$ cat config.mk
export PLATFORM = ihp-sg13g2
export DESIGN_NAME = ps2_keyboard_host
export DESIGN_NICKNAME = d
export VERILOG_FILES = /design/src/rtl/ps2_keyboard_host.sv
export SDC_FILE = /design/constraint.sdc
export NUM_CORES = 1
export LEC_CHECK = 0
export BUFFER_PORTS_ARGS = -buffer_cell sg13g2_buf_2
export CORE_ASPECT_RATIO = 0.8
export CORE_UTILIZATION = 26
export CTS_CLUSTER_DIAMETER = 30
export DETAILED_ROUTE_END_ITERATION = 10
export MAX_ROUTING_LAYER = Metal4
export PLACE_DENSITY = 0.45
export SYNTH_ARGS = -nofsm -noshare
export SYNTH_HDL_FRONTEND = slang
export SYNTH_SLANG_ARGS = --single-unit
$ cat constraint.sdc
create_clock -name clk_i -period 1.63 [get_ports clk_i]
set_input_delay 0.0815 -clock clk_i [delete_from_list [all_inputs] [get_ports clk_i]]
set_output_delay 0.0815 -clock clk_i [all_outputs]
set_load 0.01 [all_outputs]
$ cat src/rtl/ps2_keyboard_host.sv
`default_nettype none
// ============================================================================
// Module   : ps2_keyboard_host
// Purpose  : PS/2 keyboard host for the memory-mapped I/O bus.
//            - Receives 11-bit device frames and checks start, odd parity
//              and stop bits.
//            - Folds E0 (extended) and F0 (break) prefixes into single
//              10-bit key events.
//            - Buffers events in a FIFO with a threshold interrupt and a
//              sticky overflow flag.
//            - Sends host-to-device command bytes (LEDs, configuration)
//              over the open-drain clock and data lines.
// Ports    : clk_i, reset_ni              clock, async active-low reset
//            ps2_clk_async_i/_data_async_i  raw PS/2 pin levels
//            ps2_clk_oe_o/_data_oe_o      1 = pull the line low
//            read_enable_i, read_data_o,
//            read_valid_o                 event FIFO pop interface
//            interrupt_o, overflow_o      FIFO status
//            rx_error_o, tx_error_o       one-cycle error pulses
//            cmd_valid_i, cmd_data_i,
//            cmd_ready_o                  command byte handshake
// Revision : 1.0  initial release
// ============================================================================
module ps2_keyboard_host #(
    parameter int FIFO_DEPTH     = 16,
    parameter int SYNC_STAGES    = 2,
    parameter int TIMEOUT_CYCLES = 10000,
    parameter int INHIBIT_CYCLES = 5000,
    parameter int IRQ_THRESHOLD  = 1
) (
    input  logic       clk_i,
    input  logic       reset_ni,
    input  logic       ps2_clk_async_i,
    input  logic       ps2_data_async_i,
    output logic       ps2_clk_oe_o,
    output logic       ps2_data_oe_o,
    input  logic       read_enable_i,
    output logic [9:0] read_data_o,
    output logic       read_valid_o,
    output logic       interrupt_o,
    output logic       overflow_o,
    output logic       rx_error_o,
    input  logic       cmd_valid_i,
    input  logic [7:0] cmd_data_i,
    output logic       cmd_ready_o,
    output logic       tx_error_o
);

    localparam int c_AW = $clog2(FIFO_DEPTH);
    localparam int c_CW = $clog2(TIMEOUT_CYCLES + 1);
    localparam logic [c_CW-1:0] c_TO_LAST  = c_CW'(TIMEOUT_CYCLES - 1);
    localparam logic [c_CW-1:0] c_INH_LAST = c_CW'(INHIBIT_CYCLES - 1);
    localparam logic [c_AW:0]   c_DEPTH    = (c_AW+1)'(FIFO_DEPTH);
    localparam logic [c_AW:0]   c_IRQ_TH   = (c_AW+1)'(IRQ_THRESHOLD);

    typedef enum logic [2:0] {
        S_IDLE         = 3'd0,
        S_RX           = 3'd1,
        S_TX_INHIBIT   = 3'd2,
        S_TX_START     = 3'd3,
        S_TX_BITS      = 3'd4,
        S_TX_ACK       = 3'd5,
        S_TX_WAIT_IDLE = 3'd6
    } state_t;

    // ------------------------------------------------------------------
    // Pin synchronisers and falling-edge detect. Flops reset to 1 so a
    // released bus produces no spurious edge after reset.
    // ------------------------------------------------------------------
    logic [SYNC_STAGES-1:0] r_clk_sync;
    logic [SYNC_STAGES-1:0] r_data_sync;
    logic                   r_clk_prev;
    logic                   w_sync_clk;
    logic                   w_sync_data;
    logic                   w_fall;

    assign w_sync_clk  = r_clk_sync[SYNC_STAGES-1];
    assign w_sync_data = r_data_sync[SYNC_STAGES-1];
    assign w_fall      = r_clk_prev & ~w_sync_clk;

    always_ff @(posedge clk_i or negedge reset_ni) begin
        if (!reset_ni) begin
            r_clk_sync  <= '1;
            r_data_sync <= '1;
            r_clk_prev  <= 1'b1;
        end else begin
            r_clk_sync  <= {r_clk_sync[SYNC_STAGES-2:0], ps2_clk_async_i};
            r_data_sync <= {r_data_sync[SYNC_STAGES-2:0], ps2_data_async_i};
            r_clk_prev  <= w_sync_clk;
        end
    end

    // ------------------------------------------------------------------
    // Protocol FSM
    // ------------------------------------------------------------------
    state_t           r_state;
    logic [c_CW-1:0]  r_cnt;        // cycles since last falling edge / state entry
    logic [3:0]       r_bit_cnt;
    logic [9:0]       r_rx_bits;    // start..parity, start ends up in bit 0
    logic [9:0]       r_tx_frame;   // {stop, parity, data}, shifted out LSB first
    logic             r_ext;
    logic             r_brk;
    logic             r_push;
    logic [9:0]       r_push_data;
    logic             r_run;
    logic             r_rx_err;
    logic             r_tx_err;
    logic             r_clk_oe;
    logic             r_data_oe;
    logic             w_timeout;
    logic             w_rx_ok;
    logic [7:0]       w_rx_byte;

    assign w_timeout   = (r_state != S_IDLE) && (r_cnt == c_TO_LAST);
    assign w_rx_byte   = r_rx_bits[8:1];
    // start = 0, odd parity over data+parity, stop (current sample) = 1
    assign w_rx_ok     = ~r_rx_bits[0] & (^r_rx_bits[9:1]) & w_sync_data;
    assign cmd_ready_o = r_run && (r_state == S_IDLE) && !w_fall;

    always_ff @(posedge clk_i or negedge reset_ni) begin
        if (!reset_ni) begin
            r_state     <= S_IDLE;
            r_cnt       <= '0;
            r_bit_cnt   <= '0;
            r_rx_bits   <= '0;
            r_tx_frame  <= '0;
            r_ext       <= 1'b0;
            r_brk       <= 1'b0;
            r_push      <= 1'b0;
            r_push_data <= '0;
            r_run       <= 1'b0;
            r_rx_err    <= 1'b0;
            r_tx_err    <= 1'b0;
            r_clk_oe    <= 1'b0;
            r_data_oe   <= 1'b0;
        end else begin
            r_run    <= 1'b1;
            r_push   <= 1'b0;
            r_rx_err <= 1'b0;
            r_tx_err <= 1'b0;

            // Our own clock pull during inhibit must not restart the count.
            if (r_state == S_IDLE || (w_fall && r_state != S_TX_INHIBIT))
                r_cnt <= '0;
            else
                r_cnt <= r_cnt + c_CW'(1);

            if (w_timeout) begin
                r_state   <= S_IDLE;
                r_clk_oe  <= 1'b0;
                r_data_oe <= 1'b0;
                r_ext     <= 1'b0;
                r_brk     <= 1'b0;
                if (r_state == S_RX) r_rx_err <= 1'b1;
                else                 r_tx_err <= 1'b1;
            end else begin
                case (r_state)
                    S_IDLE: begin
                        if (w_fall) begin
                            r_rx_bits <= {w_sync_data, r_rx_bits[9:1]};
                            r_bit_cnt <= 4'd1;
                            r_state   <= S_RX;
                        end else if (cmd_valid_i && r_run) begin
                            r_tx_frame <= {1'b1, ~^cmd_data_i, cmd_data_i};
                            r_clk_oe   <= 1'b1;
                            r_state    <= S_TX_INHIBIT;
                        end
                    end
                    S_RX: begin
                        if (w_fall) begin
                            if (r_bit_cnt == 4'd10) begin
                                r_state <= S_IDLE;
                                if (!w_rx_ok) begin
                                    r_rx_err <= 1'b1;
                                    r_ext    <= 1'b0;
                                    r_brk    <= 1'b0;
                                end else if (w_rx_byte == 8'hE0) begin
                                    r_ext <= 1'b1;
                                end else if (w_rx_byte == 8'hF0) begin
                                    r_brk <= 1'b1;
                                end else begin
                                    r_push      <= 1'b1;
                                    r_push_data <= {r_brk, r_ext, w_rx_byte};
                                    r_ext       <= 1'b0;
                                    r_brk       <= 1'b0;
                                end
                            end else begin
                                r_rx_bits <= {w_sync_data, r_rx_bits[9:1]};
                                r_bit_cnt <= r_bit_cnt + 4'd1;
                            end
                        end
                    end
                    S_TX_INHIBIT: begin
                        if (r_cnt == c_INH_LAST) begin
                            r_data_oe <= 1'b1;   // start bit
                            r_cnt     <= '0;
                            r_state   <= S_TX_START;
                        end
                    end
                    S_TX_START: begin
                        r_clk_oe  <= 1'b0;       // hand the clock to the device
                        r_bit_cnt <= '0;
                        r_cnt     <= '0;
                        r_state   <= S_TX_BITS;
                    end
                    S_TX_BITS: begin
                        if (w_fall) begin
                            r_data_oe  <= ~r_tx_frame[0];
                            r_tx_frame <= {1'b1, r_tx_frame[9:1]};
                            r_bit_cnt  <= r_bit_cnt + 4'd1;
                            if (r_bit_cnt == 4'd9) r_state <= S_TX_ACK;
                        end
                    end
                    S_TX_ACK: begin
                        if (w_fall) begin
                            if (w_sync_data) r_tx_err <= 1'b1;
                            r_state <= S_TX_WAIT_IDLE;
                        end
                    end
                    S_TX_WAIT_IDLE: begin
                        if (w_sync_clk && w_sync_data) r_state <= S_IDLE;
                    end
                    default: r_state <= S_IDLE;
                endcase
            end
        end
    end

    assign ps2_clk_oe_o  = r_clk_oe;
    assign ps2_data_oe_o = r_data_oe;
    assign rx_error_o    = r_rx_err;
    assign tx_error_o    = r_tx_err;

    // ------------------------------------------------------------------
    // Event FIFO with a registered head word.
    // ------------------------------------------------------------------
    logic [9:0]      r_mem [FIFO_DEPTH];
    logic [c_AW-1:0] r_wr_ptr;
    logic [c_AW-1:0] r_rd_ptr;
    logic [c_AW:0]   r_count;
    logic            r_valid;
    logic [9:0]      r_head;
    logic            r_overflow;
    logic            r_irq;
    logic            w_pop;
    logic            w_full;
    logic            w_wr_en;
    logic            w_drop;
    logic [c_AW-1:0] w_rd_next;
    logic [c_AW:0]   w_count_next;
    logic            w_ovf_next;
    logic [9:0]      w_head_next;

    assign w_pop     = read_enable_i & r_valid;
    assign w_full    = (r_count == c_DEPTH);
    // A full FIFO still accepts a push when the same cycle pops.
    assign w_wr_en   = r_push & (~w_full | w_pop);
    assign w_drop    = r_push & w_full & ~w_pop;
    assign w_rd_next = w_pop ? r_rd_ptr + c_AW'(1) : r_rd_ptr;

    always_comb begin
        w_count_next = r_count;
        if (w_wr_en && !w_pop)      w_count_next = r_count + (c_AW+1)'(1);
        else if (!w_wr_en && w_pop) w_count_next = r_count - (c_AW+1)'(1);
    end

    assign w_ovf_next  = w_pop ? 1'b0 : (r_overflow | w_drop);
    // Bypass when the word being written becomes the new head.
    assign w_head_next = (w_wr_en && r_wr_ptr == w_rd_next) ? r_push_data
                                                            : r_mem[w_rd_next];

    always_ff @(posedge clk_i) begin
        if (w_wr_en) r_mem[r_wr_ptr] <= r_push_data;
    end

    always_ff @(posedge clk_i or negedge reset_ni) begin
        if (!reset_ni) begin
            r_wr_ptr   <= '0;
            r_rd_ptr   <= '0;
            r_count    <= '0;
            r_valid    <= 1'b0;
            r_head     <= '0;
            r_overflow <= 1'b0;
            r_irq      <= 1'b0;
        end else begin
            if (w_wr_en) r_wr_ptr <= r_wr_ptr + c_AW'(1);
            r_rd_ptr   <= w_rd_next;
            r_count    <= w_count_next;
            r_valid    <= (w_count_next != '0);
            r_head     <= w_head_next;
            r_overflow <= w_ovf_next;
            r_irq      <= (w_count_next >= c_IRQ_TH) | w_ovf_next;
        end
    end

    assign read_data_o  = r_head;
    assign read_valid_o = r_valid;
    assign overflow_o   = r_overflow;
    assign interrupt_o  = r_irq;

endmodule
`default_nettype wire

==> results of run 1 <==
## area by class of cell
cell class	instances	area, sq um
multi-input cells	717	9170
flip-flops and latches	250	12200
fillers	5362	56100
clock buffers	103	4540
repair buffers	203	1840
inverters	33	183
clock inverters	52	347
tie cells	161	1170
## synth_stat cells, drive strengths merged (25+ instances only)
| cell | instances |
|---|---|
| nand2 | 74 |
| inv | 33 |
| a21oi | 41 |
| buf | 105 |
| a22oi | 33 |
| nor2 | 50 |
| mux2 | 223 |
| xnor2 | 34 |
| nor3 | 25 |
| o21ai | 50 |
| dfrbpq | 250 |
| nand3 | 39 |
## sequential cells by signal (all words and copies together) (netlist names), 3 cells and up
register	count
r_count	5
r_cnt	14
r_wr_ptr	4
r_state	3
r_rx_bits	10
r_push_data	10
r_tx_frame	10
read_data_o	10
r_rd_ptr	4
r_bit_cnt	4
r_mem	160
## per-stage QoR
step / instance area (sq um) / setup TNS (ps) / util (%) / hold slack (ps)
final: 29500 / 0 / 34.4 / 59.9
after global routing: 29500 / -22.9 / 34.4 / 18.1
after CTS: 29400 / 0 / 34.3 / 8.83
after detailed placement: 24400 / 0 / 28.6 / 184
after global placement: 24400 / -8.05 / 28.6 / 185
after floorplan: 23700 / 0 / - / 132
## what timing repair did
action,in CTS,in global routing
pin swaps,0,2
endpoints found under the setup margin,2,58
hold buffers,3,0
hold endpoints to repair,3,0
setup buffers,0,7
resized for setup,1,13
## cell families after synthesis
| group | Yosys count | share of synthesized area [%] |
|---|---|---|
| AO/OA/AOI/OAI | 153 | 7.08 |
| flip-flops | 250 | 54.4 |
| buffers and inverters | 138 | 4.98 |
| other | 1 | 0.0322 |
| AND/OR/NAND/NOR | 288 | 11.2 |
| XOR/XNOR | 44 | 2.84 |
| multiplexers | 232 | 19.5 |
## worst max-delay path by stage
stage	from	end
floorplan	read_valid_o	read_data_o[8]
global placement	read_valid_o	r_mem[15][7]
detailed placement	read_valid_o	r_mem[15][5]
CTS	read_valid_o	r_mem[4][6]
global route	read_valid_o	read_data_o[4]
finish	read_valid_o	read_data_o[7]
## routing by layer
metal | global-route usage, % | wire length [microns] | vias up | part of all wire (%)
Metal1 | - | - | 4711 | -
Metal2 | 11.8 | 21500 | 3935 | 47
Metal4 | 0 | 349 | 0 | 0.77
Metal5 | - | 0 | - | 0
Metal3 | 10.6 | 23600 | 61 | 52
## power breakdown
group,switching (mW),internal (mW)
registers,0.0944,8.63
clock network,3.09,9.01
logic,1.88,1.47
total,5.06,19.1
==> flow_metrics.py, run 1 <==
metrics = {
    "critical_path": {
        "path_class": "flop to flop",
        "crit_cells": 9,
        "path_cells": "buf_1 > and4_1 > xnor2_1 > buf_1 > xnor2_1 > and4_2 > and2_1 > buf_4 > a22oi_1",
        "worstPathArrival_ps": 1750,
        "required_ps": 1810,
        "worstSetupEndpointType": "flop",
        "r2r_end": "read_data_o[7]",
        "worst_path_max_delay_cell": "and4_2",
        "worst_setup_path_start_kind": "flop",
        "reg2reg_depth": 9,
        "reg2reg_from": "read_valid_o",
        "crit_buf_inv": 3,
        "crit_family": "simple AND/OR/NAND/NOR gates",
        "path_max_fanout": 8,
        "max_stage_delay_ps": 230,
        "r2r_slack_ps": 60,
    },
    "synth": {
        "synth_area_leaders": "dfrbpq_1 54%, mux2_1 18%, nand2_1 2.4%",
        "netlist.area_leader.share_pct": 54.4,
        "syn_inst": 1106,
        "avgSynthCellArea_sq_um": 20.4,
        "synthFlopType": "dfrbpq_1",
        "ys_ff_latch": 250,
        "synth_cell_types": 33,
        "synth_area_sq_um": 22500,
        "ys_warn_count": 1,
        "ys_seq_area_share_pct": 54.4,
        "synth_area_leader_cell": "dfrbpq_1",
    },
    "placed_design": {
        "post-dp-hpwl_mm": 33.9,
        "pre_cts_ws_ps": 22.6,
        "place.gp.congestion": 0.566,
        "placed_cells": 1354,
        "portBuffers": 31,
    },
    "floorplan": {
        "die_h_microns": 298,
        "start_util_pct": 26.3,
        "ios": 32,
        "die_w_microns": 364,
        "fp.dieArea_sq_um": 109000,
        "tap_cells": 0,
        "core_area_sq_um": 85600,
        "rows": 69,
    },
    "timing": {
        "finalHoldViolCount": 0,
        "timing.final.crit_share_pct": 96.1,
        "drv_fanout": 1,
        "setup_viol": 0,
        "min_period_ps": 1570,
        "worstMarginPinSlew_ps": 352,
        "setup_slack_ps": 64.3,
        "max_clock_freq_ghz": 0.639,
        "fin_skew_ps": 8.77,
        "drv_slew": 0,
        "maxSlewHeadroom_pct": 85.9,
    },
    "routing": {
        "wire_per_inst_microns": 29.9,
        "avgViaCountPerCell": 5.73,
        "drc": 0,
        "routed_wl_mm": 45.4,
        "antenna_left": 0,
        "drt_first_pass_iters": 4,
        "drtIter0Drc": 267,
        "via_count": 8707,
    },
    "clock_network": {
        "clkTransAtPathRegs_ps": 20,
        "cts-htree-levels": 4,
        "cts_tree": "built",
        "cts_buffer_depth": 3,
        "cts_root_buf": "buf_16",
        "cts_inserted_buffers": 97,
        "cts_sinks": 250,
        "worstSkewPairLatency_ps": 310,
    },
    "global_routing": {
        "antenna_found_initial": 0,
        "grt_max_degree": 17,
        "grt_usage_pct": 7.69,
        "grt_pass1_vias": 9676,
        "grt_overflow_total": 0,
        "grt_pass1_wl_mm": 70.0,
    },
    "layout": {
        "areaGrowthSynthToFinish_pct": 31.0,
        "layoutNonFillerInstCount": 1519,
        "antennaDiodeCount": 0,
        "layout_commonest_cell": "dfrbpq_1",
        "drive_gt1_share_pct": 14.7,
        "layout_common_cells": "250 x dfrbpq_1, 223 x mux2_1, 161 x tiehi, 122 x buf_1, 97 x buf_16",
        "nets": 1477,
    },
    "power_and_ir_drop": {
        "leakagePower_nw": 3730,
        "power_density_nw_per_um2": 820,
        "power_mw": 24.2,
        "peakVddDrop_mv": 12.9,
    },
    "run_status": {
        "status": "finished, violations left",
        "violations": "fanout limit",
    },
    "flow_run": {
        "maxCapViolCount": 0,
    },
    "worst_hold_path": {
        "min_path_type": "input port to async pin",
    },
}
Power figures use the tool's default switching activity.
==> run 2: changes to the inputs <==
Clock period 1.63 ns to 1.75 ns, I/O delays scaled along.
==> flow_metrics.py, run 2 (same netlist as run 1, synthesis figures left out) <==
metrics = {
    "layout": {
        "layout_commonest_cell": "dfrbpq_1",
        "largest_register_ffs": 160,
        "layout_common_cells": "250 x dfrbpq_1, 223 x mux2_1, 161 x tiehi, 108 x buf_1, 97 x buf_16",
        "nets": 1452,
        "antennaDiodeCount": 0,
        "top_regs": "r_mem: 160 flops, r_cnt: 14 flops",
        "layoutNonFillerInstCount": 1492,
        "areaGrowthSynthToFinish_pct": 30.0,
        "utilization_pct": 34.2,
        "drive_gt1_share_pct": 13.8,
        "regMostFlops": "r_mem",
    },
    "floorplan": {
        "start_util_pct": 26.3,
        "ios": 32,
        "tap_cells": 0,
        "rows": 69,
        "die_h_microns": 298,
        "die_w_microns": 364,
        "core_area_sq_um": 85600,
        "fp.dieArea_sq_um": 109000,
    },
    "clock_network": {
        "cts_sinks": 250,
        "clkTransAtPathRegs_ps": 20,
        "worstSkewPairLatency_ps": 320,
        "cts-htree-levels": 4,
        "cts_inserted_buffers": 89,
        "cts_tree": "built",
        "cts_root_buf": "buf_16",
        "cts_buffer_depth": 3,
    },
    "critical_path": {
        "crit_family": "simple AND/OR/NAND/NOR gates",
        "startpoint": "r_count[0]",
        "path_max_fanout": 8,
        "crit_buf_inv": 2,
        "required_ps": 1940,
        "path_class": "flop to flop",
        "path_cells": "nor2_1 > nand4_1 > and2_1 > buf_1 > nand3b_1 > nor2_1 > buf_2 > mux2_1",
        "r2r_slack_ps": 70,
        "reg2reg_from": "r_count[0]",
        "worst_setup_path_start_kind": "flop",
        "worstPathArrival_ps": 1860,
        "reg2reg_depth": 8,
        "worstSetupEndpointType": "flop",
        "crit_path_end": "r_mem[5][3]",
        "cpMostUsedCell": "nor2_1",
        "worst_path_max_delay_cell": "nor2_1",
        "max_stage_delay_ps": 270,
        "crit_cells": 8,
        "r2r_end": "r_mem[5][3]",
    },
    "timing": {
        "fin_skew_ps": 11.8,
        "timing.final.crit_share_pct": 95.9,
        "worstMarginPinSlew_ps": 417,
        "drv_fanout": 1,
        "finalHoldViolCount": 0,
        "worst_hold_slack_ps": 70.3,
        "rsz0062_at_grt": "yes",
        "drv_slew": 0,
        "min_period_ps": 1680,
        "maxSlewHeadroom_pct": 83.4,
        "max_clock_freq_ghz": 0.596,
        "setup_viol": 0,
        "setup_slack_ps": 72.2,
    },
    "global_routing": {
        "grt_pass1_vias": 9569,
        "grt_usage_pct": 7.73,
        "grt_overflow_total": 0,
        "antenna_found_initial": 0,
        "grt_pass1_wl_mm": 69.6,
        "grt_max_degree": 17,
    },
    "routing": {
        "antenna_left": 0,
        "routed_wl_mm": 46.3,
        "drc": 0,
        "drt_first_pass_iters": 4,
        "wire_per_inst_microns": 31.1,
        "via_count": 8655,
        "drtIter0Drc": 363,
        "avgViaCountPerCell": 5.80,
    },
    "run_status": {
        "status": "finished, violations left",
        "violations": "fanout limit",
    },
    "power_and_ir_drop": {
        "power_density_nw_per_um2": 765,
        "peakVddDrop_mv": 38.1,
        "power.share.clock_pct": 50.1,
        "p_comb_share_pct": 13.5,
        "leakagePower_nw": 3740,
        "p_int_mw": 17.7,
        "power_mw": 22.4,
        "p_sw_share_pct": 20.9,
        "switchingPower_mw": 4.67,
        "power_frac_seq_pct": 36.3,
    },
    "worst_hold_path": {
        "min_path_type": "input port to flop",
        "min_from": "cmd_data_i[2]",
    },
    "flow_run": {
        "maxCapViolCount": 0,
    },
    "placed_design": {
        "place.gp.congestion": 0.570,
        "placed_cells": 1334,
        "pre_cts_ws_ps": -1.15,
        "post-dp-hpwl_mm": 34.7,
        "portBuffers": 31,
    },
}
[run 2: cell count changes in the layout (fill, tap and decap cells not counted), sizes merged]
cell | before | now
buf | 303 | 287
inv | 85 | 74
[run 2: layer usage]
| metal | vias up | wire length (microns) | global-route usage [%] |
|---|---|---|---|
| Metal5 | - | 0 | - |
| Metal4 | 0 | 419 | 0 |
| Metal3 | 73 | 24200 | 10.8 |
| Metal2 | 3928 | 21800 | 11.6 |
| Metal1 | 4654 | - | - |
[run 2: repair_timing]
item,in CTS,in global routing
pin swaps,1,8
endpoints found under the setup margin,3,71
endpoints found under the hold margin,3,0
resized for setup,2,13
hold buffers,3,0
setup buffers,0,10
[run 2: how the worst min path moves through the flow]
| stage | end | slack [ps] | depth (start not counted) |
|---|---|---|---|
| 4_1_cts | r_tx_frame[2] | 20 | 3 |
| 3_3_place_gp | r_clk_sync[1] | 180 | 0 |
| 3_5_place_dp | r_data_sync[1] | 180 | 0 |
| 2_1_floorplan | r_clk_sync[0] | 140 | 1 |
| 5_1_grt | r_tx_frame[3] | 8 | 3 |
| 6_report | r_tx_frame[2] | 70 | 3 |
[run 2: worst reg2reg max path: cells and delay by family (launching register included)]
kind,cells,stage delay (ps)
buf+inv,2,360
flops,1,210
mux,1,190
simple gates,5,790
[run 2: final cells by class]
cell class	count	area [sq um]
inverter	33	181
clock buffer	104	4570
timing repair buffer	186	1690
tie	161	1170
clock inverter	41	259
sequential	250	12200
fill	5395	56400
multi-input combinational	717	9160
[run 2: per-stage QoR]
step                TNS [ps]  instance area (sq um)
floorplan                  0                  23700
global placement           0                  24300
detailed placement     -1.15                  24300
CTS                        0                  29200
global route           -1270                  29300
finish                     0                  29300
[run 2: power groups by stage]
| stage | Clock, mW | Combinational (mW) | Sequential (mW) |
|---|---|---|---|
| after floorplan | 0 | 2.01 | 8.15 |
| after global placement | 0 | 2.98 | 8.19 |
| after detailed placement | 0 | 2.97 | 8.19 |
| after CTS | 11.3 | 3.00 | 8.14 |
| after global routing | 11.6 | 3.33 | 8.16 |
| final | 11.2 | 3.03 | 8.14 |
==> run 3: changes to the inputs <==
Settings changed: CORE_ASPECT_RATIO 0.8 to 0.75.
==> flow_metrics.py, run 3 (same netlist as run 1, synthesis figures left out) <==
metrics = {
    "power_and_ir_drop": {
        "power_density_nw_per_um2": 765,
        "leakagePower_nw": 3750,
        "power_mw": 22.5,
        "peakVddDrop_mv": 10.6,
    },
    "clock_network": {
        "cts_inserted_buffers": 94,
        "cts_root_buf": "buf_16",
        "cts_sinks": 250,
        "cts_tree": "built",
        "cts_buffer_depth": 3,
        "cts-htree-levels": 4,
        "clkTransAtPathRegs_ps": 20,
        "worstSkewPairLatency_ps": 320,
    },
    "timing": {
        "maxSlewHeadroom_pct": 85.5,
        "rsz0062_at_grt": "no",
        "timing.final.crit_share_pct": 92.8,
        "setup_viol": 0,
        "drv_slew": 0,
        "finalHoldViolCount": 0,
        "drv_fanout": 1,
        "fin_skew_ps": 12.5,
        "max_clock_freq_ghz": 0.616,
        "worstMarginPinSlew_ps": 362,
        "min_period_ps": 1620,
    },
    "critical_path": {
        "worstSetupEndpointType": "flop",
        "path_class": "flop to flop",
        "crit_buf_inv": 7,
        "cpMostUsedCell": "buf_1",
        "worstPathArrival_ps": 1810,
        "r2r_slack_ps": 130,
        "path_max_fanout": 8,
        "required_ps": 1940,
        "max_stage_delay_ps": 280,
        "path_cells": "buf_1 > nand2_1 > xnor2_1 > buf_1 > buf_1 > buf_1 > buf_1 > buf_1 > buf_1 > nor4_1 > a221oi_1 > a22oi_1",
        "worst_setup_path_start_kind": "flop",
        "crit_family": "buffers and inverters",
        "worst_path_max_delay_cell": "dfrbpq_1",
    },
    "layout": {
        "nets": 1459,
        "layout_commonest_cell": "dfrbpq_1",
        "regMostFlops": "r_mem",
        "top_regs": "r_mem: 160 flops, r_cnt: 14 flops",
        "largest_register_ffs": 160,
        "drive_gt1_share_pct": 14.8,
        "antennaDiodeCount": 0,
        "layoutNonFillerInstCount": 1497,
        "layout_common_cells": "250 x dfrbpq_1, 223 x mux2_1, 161 x tiehi, 112 x buf_1, 97 x buf_16",
        "areaGrowthSynthToFinish_pct": 30.4,
    },
    "floorplan": {
        "ios": 32,
        "tap_cells": 0,
        "core_area_sq_um": 85900,
        "die_w_microns": 375,
        "fp.dieArea_sq_um": 109000,
        "rows": 67,
        "die_h_microns": 290,
        "start_util_pct": 26.2,
    },
    "routing": {
        "antenna_left": 0,
        "wire_per_inst_microns": 30.5,
        "drtIter0Drc": 305,
        "drc": 0,
        "avgViaCountPerCell": 5.75,
        "routed_wl_mm": 45.6,
        "via_count": 8608,
        "drt_first_pass_iters": 4,
    },
    "global_routing": {
        "grt_overflow_total": 0,
        "grt_pass1_vias": 9454,
        "grt_pass1_wl_mm": 68.5,
        "antenna_found_initial": 0,
        "grt_max_degree": 17,
        "grt_usage_pct": 7.56,
    },
    "placed_design": {
        "post-dp-hpwl_mm": 33.7,
        "place.gp.congestion": 0.574,
        "placed_cells": 1325,
        "portBuffers": 31,
    },
    "run_status": {
        "violations": "fanout limit",
        "status": "finished, violations left",
    },
    "flow_run": {
        "maxCapViolCount": 0,
    },
    "worst_hold_path": {
        "min_path_type": "input port to flop",
    },
}
[run 3: timing repair]
action                                 in CTS  in global routing
setup endpoints to repair                   5                 70
pin swaps                                   0                  4
cloned                                      0                  0
gates resized for setup                     2                 20
hold buffers                                4                  0
setup buffers                               0                 20
endpoints found under the hold margin       5                  0
[run 3: final timing paths]
check | start | to | cells past startpoint
worst max-delay path | r_rd_ptr[2] | read_data_o[8] | 12
worst min register to register | r_clk_sync[0] | r_clk_sync[1] | 0
worst min-delay path | cmd_data_i[3] | r_tx_frame[3] | 3
worst max register to register | r_rd_ptr[2] | read_data_o[8] | 12
max in group asynchronous | reset_ni | r_push_data[4] | 4
min in group asynchronous | reset_ni | r_rx_bits[9] | 2
[run 3: final cells by class]
cell class	instances	area, sq um
clock buffer	102	4520
clock inverter	46	305
fill	5424	56600
inverter	33	181
multi-input combinational	717	9230
sequential	250	12200
tie	161	1170
timing repair buffer	188	1720
[run 3: worst min-delay path: cells and delay by family]
kind                   cells  cell delay, ps
buffers and inverters      1              60
muxes                      2             180
[run 3: routing by layer]
layer   global-route usage (%)  wire (microns)  up-vias
Metal5                       -               0        -
Metal4                  0.0660             436        0
Metal3                    10.9           24600       68
Metal2                    10.9           20600     3882
Metal1                       -               -     4658
[run 3: metrics by stage]
stage / TNS (ps) / utilization, % / setup slack [ps] / hold WS (ps) / area [sq um]
2_1_floorplan: 0 / - / 389 / 138 / 23700
3_3_place_gp: -169 / 28.2 / -63.2 / 191 / 24200
3_5_place_dp: -214 / 28.2 / -71.2 / 186 / 24200
4_1_cts: 0 / 33.9 / 21.2 / 18.0 / 29100
5_1_grt: 0 / 34.2 / 1.54 / 24.9 / 29400
6_report: 0 / 34.2 / 125 / 69.5 / 29400
[run 3: power by group]
group,switching (mW),internal [mW]
combinational,1.79,1.31
clock,2.88,8.33
sequential,0.104,8.04
total,4.77,17.7
